[config.mk]
export PLATFORM = asap7
export DESIGN_NAME = cpu_sequencer
export DESIGN_NICKNAME = d
export VERILOG_FILES = /design/src/rtl/cpu_pkg.sv /design/src/rtl/cpu_pc_reg.sv /design/src/rtl/cpu_sequencer.sv
export SDC_FILE = /design/constraint.sdc
export NUM_CORES = 1
export LEC_CHECK = 0
export BUFFER_PORTS_ARGS = -buffer_cell BUFx3_ASAP7_75t_R
export CAP_MARGIN = 20
export CELL_PAD_IN_SITES_DETAIL_PLACEMENT = 1
export CELL_PAD_IN_SITES_GLOBAL_PLACEMENT = 2
export CORE_UTILIZATION = 30
export CORNER = WC
export DETAILED_ROUTE_END_ITERATION = 8
export PLACE_DENSITY = 0.77
export SYNTH_ARGS = -nofsm -noshare
export SYNTH_HDL_FRONTEND = slang
export SYNTH_HIERARCHICAL = 1
export SYNTH_MINIMUM_KEEP_SIZE = 0
export SYNTH_SLANG_ARGS = --single-unit
[constraint.sdc]
# times in ps, capacitances in fF
create_clock -name Clock -period 1070 [get_ports Clock]
set_clock_uncertainty 5 [all_clocks]
set_input_delay 0 -clock Clock [delete_from_list [all_inputs] [get_ports Clock]]
set_output_delay 0 -clock Clock [all_outputs]
set_load 3 [all_outputs]
[src/rtl/cpu_pkg.sv]
// Shared types and constants for the 4-bit CPU fetch/decode/execute sequencer.
package cpu_pkg;

    // Sequencer states
    typedef enum logic [2:0] {
        StIdle,
        StFetch,
        StDecode,
        StOpfetch,
        StExec,
        StHalted
    } seq_state_e;

    // Unconditional jump opcode; conditional jumps sit above it (13..15)
    localparam logic [3:0] OP_JMP          = 4'hC;
    // Default halt opcode: an all-zero (unprogrammed) ROM byte stops the core
    localparam logic [3:0] OP_HALT_DEFAULT = 4'h0;

    // Instruction byte field slices
    function automatic logic [3:0] ir_opcode(input logic [7:0] ir);
        return ir[7:4];
    endfunction

    function automatic logic [3:0] ir_short(input logic [7:0] ir);
        return ir[3:0];
    endfunction

endpackage

[src/rtl/cpu_pc_reg.sv]
// Program counter register: load, +1 or +2, silent modulo-2^PcWidth wrap.
module cpu_pc_reg #(
    parameter int unsigned        PcWidth = 8,
    parameter logic [PcWidth-1:0] ResetPc = '0
) (
    input  logic               clk_i,
    input  logic               rst_i,
    input  logic               load_i,
    input  logic [PcWidth-1:0] load_val_i,
    input  logic               inc1_i,
    input  logic               inc2_i,
    output logic [PcWidth-1:0] pc_o
);

    logic [PcWidth-1:0] pc_q, pc_d;

    // Next PC: load beats +2 beats +1; addition wraps naturally
    always_comb begin
        pc_d = pc_q;
        if (load_i) begin
            pc_d = load_val_i;
        end else if (inc2_i) begin
            pc_d = pc_q + PcWidth'(2);
        end else if (inc1_i) begin
            pc_d = pc_q + PcWidth'(1);
        end
    end

    // PC state with synchronous reset
    always_ff @(posedge clk_i) begin
        if (rst_i) begin
            pc_q <= ResetPc;
        end else begin
            pc_q <= pc_d;
        end
    end

    assign pc_o = pc_q;

endmodule

[src/rtl/cpu_sequencer.sv]
// Fetch/decode/execute sequencer: memory handshake, IR, operand byte and PC control.
module cpu_sequencer
    import cpu_pkg::*;
#(
    parameter int unsigned         PC_WIDTH = 8,
    parameter logic [3:0]          HALT_OP  = OP_HALT_DEFAULT,
    parameter logic [PC_WIDTH-1:0] RESET_PC = '0
) (
    input  logic                Clock,
    input  logic                Reset,
    input  logic                Start,
    input  logic                MemAck,
    input  logic [7:0]          MemData,
    output logic                MemReq,
    output logic [PC_WIDTH-1:0] MemAddr,
    output logic [3:0]          Op,
    output logic                Bit,
    input  logic                IsAddress,
    input  logic                IsJump,
    input  logic                CondFlag,
    output logic [3:0]          ShortOpnd,
    output logic [7:0]          LongOpnd,
    output logic [PC_WIDTH-1:0] Pc,
    output logic                Busy,
    output logic                Halted
);

    seq_state_e          state_q, state_d;
    logic [7:0]          ir_q, ir_d;
    logic [7:0]          long_opnd_q, long_opnd_d;
    logic                pc_load, pc_inc1, pc_inc2;
    logic [PC_WIDTH-1:0] jump_target;
    logic                two_word;
    logic                jump_taken;

    assign two_word    = IsAddress | IsJump;
    assign jump_taken  = IsJump & ((ir_opcode(ir_q) == OP_JMP) | CondFlag);
    // Operand byte is zero-extended or truncated to the PC width
    assign jump_target = PC_WIDTH'(long_opnd_q);

    cpu_pc_reg #(
        .PcWidth (PC_WIDTH),
        .ResetPc (RESET_PC)
    ) u_pc_reg (
        .clk_i      (Clock),
        .rst_i      (Reset),
        .load_i     (pc_load),
        .load_val_i (jump_target),
        .inc1_i     (pc_inc1),
        .inc2_i     (pc_inc2),
        .pc_o       (Pc)
    );

    // Next-state, IR/operand capture and PC update requests
    always_comb begin
        state_d     = state_q;
        ir_d        = ir_q;
        long_opnd_d = long_opnd_q;
        pc_load     = 1'b0;
        pc_inc1     = 1'b0;
        pc_inc2     = 1'b0;
        unique case (state_q)
            StIdle: begin
                if (Start) state_d = StFetch;
            end
            StHalted: begin
                // Resume past the halt instruction
                if (Start) begin
                    state_d = StFetch;
                    pc_inc1 = 1'b1;
                end
            end
            StFetch: begin
                if (MemAck) begin
                    ir_d    = MemData;
                    state_d = StDecode;
                end
            end
            StDecode: begin
                if (ir_opcode(ir_q) == HALT_OP) begin
                    state_d = StHalted;
                end else if (two_word) begin
                    state_d = StOpfetch;
                end else begin
                    state_d = StExec;
                end
            end
            StOpfetch: begin
                if (MemAck) begin
                    long_opnd_d = MemData;
                    state_d     = StExec;
                end
            end
            StExec: begin
                state_d = StFetch;
                if (jump_taken) begin
                    pc_load = 1'b1;
                end else if (two_word) begin
                    pc_inc2 = 1'b1;
                end else begin
                    pc_inc1 = 1'b1;
                end
            end
            default: state_d = StIdle;
        endcase
    end

    // State, IR and operand registers; reset clears everything
    always_ff @(posedge Clock) begin
        if (Reset) begin
            state_q     <= StIdle;
            ir_q        <= '0;
            long_opnd_q <= '0;
        end else begin
            state_q     <= state_d;
            ir_q        <= ir_d;
            long_opnd_q <= long_opnd_d;
        end
    end

    // Moore outputs decoded from the current state
    always_comb begin
        MemReq  = 1'b0;
        MemAddr = '0;
        Bit     = 1'b0;
        Busy    = 1'b1;
        Halted  = 1'b0;
        unique case (state_q)
            StFetch: begin
                MemReq  = 1'b1;
                MemAddr = Pc;
            end
            StOpfetch: begin
                MemReq  = 1'b1;
                MemAddr = Pc + PC_WIDTH'(1);
            end
            StExec:   Bit  = 1'b1;
            StIdle:   Busy = 1'b0;
            StHalted: begin
                Busy   = 1'b0;
                Halted = 1'b1;
            end
            default: ;
        endcase
    end

    assign Op        = ir_opcode(ir_q);
    assign ShortOpnd = ir_short(ir_q);
    assign LongOpnd  = long_opnd_q;

endmodule

==> flow_metrics.py, run 1 <==
metrics = {
    "routing": {
        "wl_per_cell_um": 1.72,
        "wl_m4_um": 45,
        "vias": 2236,
        "wl_m2_um": 274,
        "drt_iter0_drc": 70,
        "routed-wl-m3_um": 305,
        "drc": 0,
        "first_pass_iters": 3,
        "ant_nets": 0,
        "vias_per_cell": 5.92,
        "drt_wl_total_um": 650,
        "top_layer": "M5",
    },
    "critical_path": {
        "rr_worst_depth": 7,
        "end_kind": "flop",
        "cp_max_fo": 13,
        "r2r_start": "state_q[2]",
        "cp-start-kind": "flop",
        "timing.rr.end": "u_pc_reg/pc_o[2]",
        "critPathKind": "reg -> reg",
        "required_ps": 1152,
        "arrival_ps": 693,
        "reg2reg_slack_ps": 459,
    },
    "hold_path": {
        "hold_class": "in -> reg",
        "min_path_cells": 6,
        "holdCritStartpoint": "IsJump",
        "whs_endpoint": "state_q[2]",
    },
    "grt": {
        "grt_pass1_vias": 2162,
        "grt.overflow.total": 0,
        "grt_max_degree": 18,
        "grtUsageTotal_pct": 5.66,
        "grt_pass1_wl_um": 1030,
    },
    "logic_synthesis": {
        "seq_area_frac_synth_pct": 26.8,
        "synth_simple_gate_area_share_pct": 27.0,
        "mappedNetlistNets": 254,
        "post_synth.cell_area_avg_um2": 0.123,
        "synth_flop_cell": "DFFHQNx1",
        "ys_warn_count": 33,
        "yosysUniqueCellTypes": 37,
        "async_flop_share_pct": 0,
        "synth_top_cell_by_area": "DFFHQNx1",
        "synth_compound_area_share_pct": 21.7,
        "syn_area_um2": 29.4,
        "yosys_register_bits": 27,
        "yosysTopAreaCellShare_pct": 26.8,
        "synth_comb_area_leader": "simple AND/OR/NAND/NOR gates",
        "synth_fa_ha_area_share_pct": 0,
        "postSynthCellCount": 239,
        "yosys-top-cells-area": "DFFHQNx1 (27%), BUFx6f (9.9%), OA211x2 (8.7%)",
        "synth_xor_area_share_pct": 4.92,
    },
    "timing": {
        "finalHoldViolCount": 0,
        "finalSetupViolations": 0,
        "rsz0062_at_grt": "false",
        "fin_hold_ws_ps": 8.98,
        "slew_headroom_pct": 35.5,
        "worst_slew_pin_slew_ps": 207,
        "min_period_over_period_pct": 57.1,
        "final_max_slew_viol_count": 0,
        "fin_crit_ps": 611,
        "max_freq_mhz": 1640,
        "final.setup.tns_ps": 0,
    },
    "final_layout": {
        "diodes": 0,
        "nets": 322,
        "drive_gt1_share_pct": 51.3,
        "area_growth_pct": 20.1,
    },
    "floorplanning": {
        "pin_count": 51,
        "coreArea_um2": 95.5,
        "die_area_um2": 141,
        "chipHeight_um": 11.9,
        "fp.dieW_um": 11.9,
        "rows": 36,
        "start_util_pct": 30.7,
    },
    "pwr": {
        "power_density_nw_per_um2": 2130,
        "p_leak_nw": 521,
        "ir_drop_uv": 525,
    },
    "place": {
        "gp_congestion": 0.523,
        "io_buffers": 50,
        "dp_hpwl_um": 472,
    },
    "clocking": {
        "cts_made_buffers": 3,
        "cts_resized": 0,
        "cts-root-buf": "BUFx2",
        "clock_latency_ps": 81,
        "clkTransAtPathRegs_ps": 83,
        "cts_tree": "done",
        "cts_max_path_buffers": 2,
        "htree_levels": 1,
        "clock_sinks": 27,
    },
    "run": {
        "max-cap-violations": 0,
    },
    "run_status": {
        "status": "finished clean",
    },
}
## synth_stat cells, types with 2 or more instances
| cell | n |
|---|---|
| AO22x1 | 2 |
| XOR2x2 | 6 |
| BUFx6f | 20 |
| AO32x1 | 2 |
| AO21x1 | 13 |
| OA211x2 | 22 |
| OR3x1 | 9 |
| OR4x1 | 5 |
| OA21x2 | 2 |
| AND4x1 | 8 |
| XNOR2x2 | 3 |
| OR2x4 | 2 |
| INVx1 | 31 |
| BUFx12f | 2 |
| BUFx2 | 6 |
| NOR2x1 | 6 |
| AOI211x1 | 3 |
| BUFx3 | 2 |
| AOI21x1 | 2 |
| AOI221x1 | 2 |
| OR2x2 | 4 |
| INVx2 | 3 |
| OAI21x1 | 4 |
| AND3x1 | 11 |
| NAND2x1 | 21 |
| DFFHQNx1 | 27 |
| AND2x2 | 11 |
## where the power goes
group	internal (mW)	leakage [nW]	total [mW]	switching, mW
combinational	0.0163	446	0.0320	0.0152
sequential	0.0280	69.8	0.0319	0.00381
clock	0.00293	4.95	0.0112	0.00822
total	0.0473	521	0.0750	0.0272
## registers in the layout, summed over array words and instances (netlist names)
signal         cells
ir_q               8
state_q            3
u_pc_reg/pc_o      8
LongOpnd           8
## metal layers
layer | GRT usage (%) | up-vias
M7 | 0 | -
M6 | 0 | 0
M5 | 1.38 | 0
M2 | 13.3 | 1177
M4 | 1.94 | 28
M1 | - | 928
M3 | 11.0 | 103
## kinds of logic (layout without fill, tap and decap cells)
group | after synthesis | after routing
DFF | 27 | 27
and+or+nand+nor | 83 | 83
buffers and inverters | 66 | 133
AOI/OAI and AO/OA | 54 | 54
xor gates and xnor gates | 9 | 9
## final cells by class
cell class,count,area [um2]
Clock buffer,3,0.219
Clock inverter,1,0.117
Fill cell,614,60.3
Timing Repair Buffer,93,7.51
Multi-Input combinational cell,146,15.7
Inverter,36,1.69
Tap cell,72,2.10
Sequential cell,27,7.87
## metrics by stage
step                utilization [%]  power [mW]  instance area, um2  worst slack, ps  cells
floorplan                         -      0.0597                29.3              587    239
global placement               33.3      0.0615                31.8              482    331
detailed placement             33.3      0.0616                31.8              473    331
CTS                            36.9      0.0754                35.2              463    378
global route                   36.9      0.0777                35.2              436    378
finish                         36.9      0.0750                35.2              459    378
## cell usage in the layout, fill, tap and decap left out, types with 2 or more instances in the layout
| cell type | count |
|---|---|
| AND2x2 | 11 |
| AND3x1 | 11 |
| AND4x1 | 8 |
| AO21x1 | 13 |
| AO22x1 | 2 |
| AO32x1 | 2 |
| AOI211x1 | 3 |
| AOI21x1 | 2 |
| AOI221x1 | 2 |
| BUFx2 | 46 |
| BUFx3 | 50 |
| DFFHQNx1 | 27 |
| INVx1 | 31 |
| INVx2 | 3 |
| NAND2x1 | 21 |
| NOR2x1 | 6 |
| OA211x2 | 22 |
| OA21x2 | 2 |
| OAI21x1 | 4 |
| OR2x2 | 4 |
| OR2x4 | 2 |
| OR3x1 | 9 |
| OR4x1 | 5 |
| XNOR2x2 | 3 |
| XOR2x2 | 6 |
## critical path, cell delays in order (launching register included)
cell	delay, ps
DFFHQNx1	147
INVx2	51
AND3x1	49
AND3x1	109
INVx2	78
OA211x2	87
AO22x1	42
AO32x1	45
## what timing repair did
action,4_1_cts,5_1_grt
setup buffers,0,0
hold buffers,43,0
endpoints found under the hold margin,25,0
## worst max-delay path by stage
stage / start / end / cells after the start / slack, ps
after detailed placement: state_q[2] / u_pc_reg/pc_o[2] / 7 / 473
after global placement: state_q[2] / u_pc_reg/pc_o[2] / 7 / 482
after CTS: state_q[2] / u_pc_reg/pc_o[2] / 7 / 463
final: state_q[2] / u_pc_reg/pc_o[2] / 7 / 459
after floorplan: state_q[1] / u_pc_reg/pc_o[6] / 8 / 587
after global routing: state_q[2] / u_pc_reg/pc_o[2] / 7 / 436
No activity file was read; power rests on OpenSTA's default activity.
==> run 2, diff against run 1 <==
- clock period: 1070 -> 640 ps (I/O delays scaled with it)
==> run 2 against run 1 <==
- hold slack worse by 5.4 ps
- maximum frequency grew 17%
- sequential cell count did not move
- critical path depth grew 2
- non-clock buffer count shrank 5
- combinational power is 69% higher
- sequential power rose by 62%
- clock power increased to 2.6 times the previous value
- utilization hardly changed
- clock-buffer cell count increased by 1
- wire length fell by 0.31%
- critical endpoint is now u_pc_reg/pc_o[4]
- largest power group unchanged
- highest routed layer unchanged
==> flow_metrics.py, run 2 (synthesis results as in run 1) <==
metrics = {
    "clocking": {
        "cts_setup_buffers": 0,
        "cts_tree": "done",
        "cts_max_path_buffers": 2,
        "cts_made_buffers": 3,
        "clkTransAtPathRegs_ps": 83,
        "clock_sinks": 27,
        "cts-root-buf": "BUFx2",
        "htree_levels": 1,
        "cts_resized": 0,
        "cts_hold_buf": 33,
        "clock_latency_ps": 82,
    },
    "critical_path": {
        "cp-start-kind": "flop",
        "cp_max_fo": 9,
        "arrival_ps": 574,
        "reg2reg_slack_ps": 118,
        "critPathKind": "reg -> reg",
        "required_ps": 693,
        "end_kind": "flop",
    },
    "grt": {
        "grtUsageTotal_pct": 5.71,
        "grt_pass1_wl_um": 1040,
        "grt_pass1_vias": 2172,
        "grt.overflow.total": 0,
        "grt_max_degree": 18,
    },
    "floorplanning": {
        "die_area_um2": 141,
        "pin_count": 51,
        "fp.dieW_um": 11.9,
        "rows": 36,
        "start_util_pct": 30.7,
        "coreArea_um2": 95.5,
        "chipHeight_um": 11.9,
    },
    "routing": {
        "drt_wl_total_um": 648,
        "first_pass_iters": 4,
        "ant_nets": 0,
        "drt_iter0_drc": 67,
        "vias_per_cell": 5.93,
        "vias": 2213,
        "drc": 0,
        "wl_per_cell_um": 1.74,
    },
    "pwr": {
        "total_power_uw": 135,
        "p_leak_nw": 521,
        "power_density_nw_per_um2": 3840,
        "ir_drop_uv": 1030,
    },
    "final_layout": {
        "drive_gt1_share_pct": 50.5,
        "area_growth_pct": 19.9,
        "final_common_cell": "BUFx3",
        "nets": 317,
        "most-common-layout-cells": "BUFx3 (50), BUFx2 (41), INVx1 (31)",
        "diodes": 0,
        "finalNonFillerCells": 373,
    },
    "timing": {
        "fin_crit_ps": 522,
        "max_freq_mhz": 1920,
        "final_max_slew_viol_count": 0,
        "finalHoldViolCount": 0,
        "finalSetupViolations": 0,
        "rsz0062_at_grt": "false",
        "min_period_over_period_pct": 81.5,
        "slew_headroom_pct": 35.4,
        "final.setup.tns_ps": 0,
        "worst_slew_pin_slew_ps": 207,
        "fin_hold_ws_ps": 3.56,
    },
    "run": {
        "max-cap-violations": 0,
    },
    "place": {
        "dp_hpwl_um": 487,
        "dp_cells": 335,
        "io_buffers": 50,
        "gp_congestion": 0.532,
    },
    "hold_path": {
        "hold_class": "in -> reg",
    },
    "run_status": {
        "status": "finished clean",
    },
}
-- run 2: changes by cell type in the layout (fill, tap and decap cells not counted), sizes merged --
| cell | previous run | this run |
|---|---|---|
| BUF | 96 | 92 |
| INV | 37 | 36 |
-- run 2: per-stage QoR --
step	instance area (um2)	setup slack [ps]	util (%)
floorplan	29.3	157	-
global placement	32.1	146	33.6
detailed placement	32.1	135	33.6
CTS	35.1	115	36.8
global route	35.2	96.0	36.8
finish	35.2	118	36.8
-- run 2: power breakdown --
group / internal (mW) / switching (mW) / total [mW]
clock network: 0.0161 / 0.0132 / 0.0293
logic: 0.0268 / 0.0269 / 0.0541
registers: 0.0468 / 0.00476 / 0.0516
-- run 2: critical path: stages, from the launching register on --
cell,delay (ps)
DFFHQNx1,108
INVx1,28
AND4x1,47
OR2x2,32
AND3x1,79
INVx2,53
BUFx2,52
AO21x1,34
AO21x1,36
AOI221x1,22
-- run 2: per-layer routing --
metal / track usage, % / wire length, um
M2: 13.3 / 271
M3: 11.2 / 301
M4: 1.97 / 52
M5: 1.26 / 22
M6: 0 / 0
M7: 0 / 0
-- run 2: final cells by class --
type	count	area [um2]
Fill cell	599	60.3
Sequential cell	27	7.87
Multi-Input combinational cell	146	15.7
Tap cell	72	2.10
Timing Repair Buffer	88	7.14
Clock buffer	4	0.656
Inverter	36	1.69
-- run 2: worst paths after layout --
| path | startpoint | end | depth (start not counted) |
|---|---|---|---|
| max | ir_q[7] | u_pc_reg/pc_o[4] | 9 |
| min | MemData[0] | LongOpnd[0] | 4 |
| max reg2reg | ir_q[7] | u_pc_reg/pc_o[4] | 9 |
| min reg2reg | u_pc_reg/pc_o[4] | u_pc_reg/pc_o[4] | 1 |
==> run 3, diff against run 2 <==
- clock period: 640 -> 550 ps (I/O delays scaled with it)
==> run 3 against run 2 <==
- final cell count grew 2.4%
- non-clock buffer count rose by 9
- utilization rose by 0.35 points
- highest routed layer unchanged
==> flow_metrics.py, run 3 (synthesis results as in run 1) <==
metrics = {
    "clocking": {
        "clock_sinks": 27,
        "cts_hold_buf": 42,
        "cts_made_buffers": 3,
        "cts_setup_buffers": 0,
        "clock_latency_ps": 84,
        "htree_levels": 1,
        "cts_max_path_buffers": 2,
        "cts-root-buf": "BUFx2",
        "clkTransAtPathRegs_ps": 88,
        "cts_resized": 0,
        "cts_tree": "done",
    },
    "timing": {
        "final_max_slew_viol_count": 0,
        "finalHoldViolCount": 0,
        "rsz0062_at_grt": "false",
        "slew_headroom_pct": 35.9,
        "worst_slew_pin_slew_ps": 205,
        "fin_crit_ps": 518,
        "final.setup.tns_ps": 0,
        "fin_hold_ws_ps": 6.30,
        "finalSetupViolations": 0,
        "max_freq_mhz": 1930,
        "min_period_over_period_pct": 94.1,
    },
    "pwr": {
        "p_seq_share_pct": 41.5,
        "p_leak_nw": 528,
        "pwr-share-comb_pct": 43.5,
        "power_density_nw_per_um2": 4090,
        "switching_power_uw": 53.1,
        "netSwitchingFraction_pct": 36.5,
        "internal_power_uw": 91.9,
        "p_clk_share_pct": 15.1,
        "ir_drop_uv": 947,
    },
    "hold_path": {
        "min_path_cells": 4,
        "holdCritStartpoint": "IsJump",
        "hold_class": "in -> reg",
    },
    "floorplanning": {
        "chipHeight_um": 11.9,
        "fp.dieW_um": 11.9,
        "start_util_pct": 30.7,
        "die_area_um2": 141,
        "pin_count": 51,
        "coreArea_um2": 95.5,
        "rows": 36,
    },
    "grt": {
        "grt_pass1_vias": 2239,
        "grt_pass1_wl_um": 1070,
        "grt.overflow.total": 0,
        "grt_max_degree": 18,
        "grtUsageTotal_pct": 5.87,
    },
    "routing": {
        "drt_wl_total_um": 653,
        "ant_nets": 0,
        "first_pass_iters": 2,
        "vias_per_cell": 6.00,
        "drt_iter0_drc": 68,
        "wl_per_cell_um": 1.71,
        "vias": 2293,
        "drc": 0,
    },
    "critical_path": {
        "end_kind": "flop",
        "cp-start-kind": "flop",
        "cpMostUsedCell": "AO21x1",
        "startpoint": "ir_q[7]",
        "rr_worst_depth": 9,
        "max_stage_delay_ps": 110,
        "critPathKind": "reg -> reg",
        "arrival_ps": 571,
        "path_buf_inv": 3,
        "required_ps": 604,
        "path_depth": 9,
        "slowest_stage": "DFFHQNx1",
        "critPathTopFamily": "simple AND/OR/NAND/NOR gates",
        "cp_max_fo": 12,
        "worstPathCellList": "INVx1, AND4x1, OR2x2, AND3x1, INVx2, BUFx2, AO21x1, AO21x1, AOI221x1",
        "r2r_start": "ir_q[7]",
    },
    "final_layout": {
        "finish.utilization_pct": 37.2,
        "seqCellArea_um2": 7.87,
        "finalNonFillerCells": 382,
        "fin_area_um2": 35.5,
        "diodes": 0,
        "nets": 326,
        "area_growth_pct": 21.1,
        "multi_input_area_um2": 15.7,
        "final.fill_count": 610,
        "drive_gt1_share_pct": 51.9,
        "most-common-layout-cells": "BUFx2 (50), BUFx3 (50), INVx1 (31)",
    },
    "place": {
        "gp_congestion": 0.531,
        "dpl_cell_area_um2": 32.1,
        "dp_hpwl_um": 479,
        "dp_cells": 336,
        "io_buffers": 50,
    },
    "run_status": {
        "status": "finished clean",
    },
    "run": {
        "max-cap-violations": 0,
    },
}
run 3: area by class of cell:
type                    instances  share of cell area (%)
flip-flops and latches         27                    22.2
clock inverters                 1                   0.328
well taps                      72                    5.91
multi-input cells             146                    44.3
clock buffers                   3                   0.616
repair buffers                 97                    22.0
inverters                      36                    4.76
run 3: metrics by stage:
| stage | setup slack (ps) | power, mW |
|---|---|---|
| finish | 32.4 | 0.146 |
| global route | 14.1 | 0.151 |
| CTS | 33.3 | 0.147 |
| detailed placement | 55.1 | 0.121 |
| global placement | 67.8 | 0.121 |
| floorplan | 66.7 | 0.116 |
run 3: power groups by stage:
stage / sequential [mW] / combinational (mW) / clock, mW
floorplan: 0.0601 / 0.0557 / 0
detailed placement: 0.0622 / 0.0584 / 0
CTS: 0.0604 / 0.0636 / 0.0227
global route: 0.0610 / 0.0667 / 0.0236
global placement: 0.0622 / 0.0583 / 0
finish: 0.0604 / 0.0632 / 0.0219
run 3: path summary, 6_finish.rpt:
kind / slack (ps) / endpoint
min: 6 / state_q[0]
max reg2reg: 32 / u_pc_reg/pc_o[4]
min reg2reg: 92 / u_pc_reg/pc_o[4]
max: 32 / u_pc_reg/pc_o[4]
run 3: tightest hold or removal path, stage by stage:
cell,delay [ps]
BUFx3,27
OR3x1,43
AND4x2,28
OA21x2,34
run 3: per-layer routing:
metal | share of wire, % | wire length (um) | track usage, % | up-vias
M1 | - | - | - | 936
M6 | 0 | 0 | 0 | 0
M4 | 8.0 | 52 | 2.17 | 28
M2 | 41 | 266 | 13.8 | 1225
M7 | 0 | 0 | 0 | -
M3 | 48 | 311 | 11.5 | 104
M5 | 3.5 | 23 | 1.17 | 0
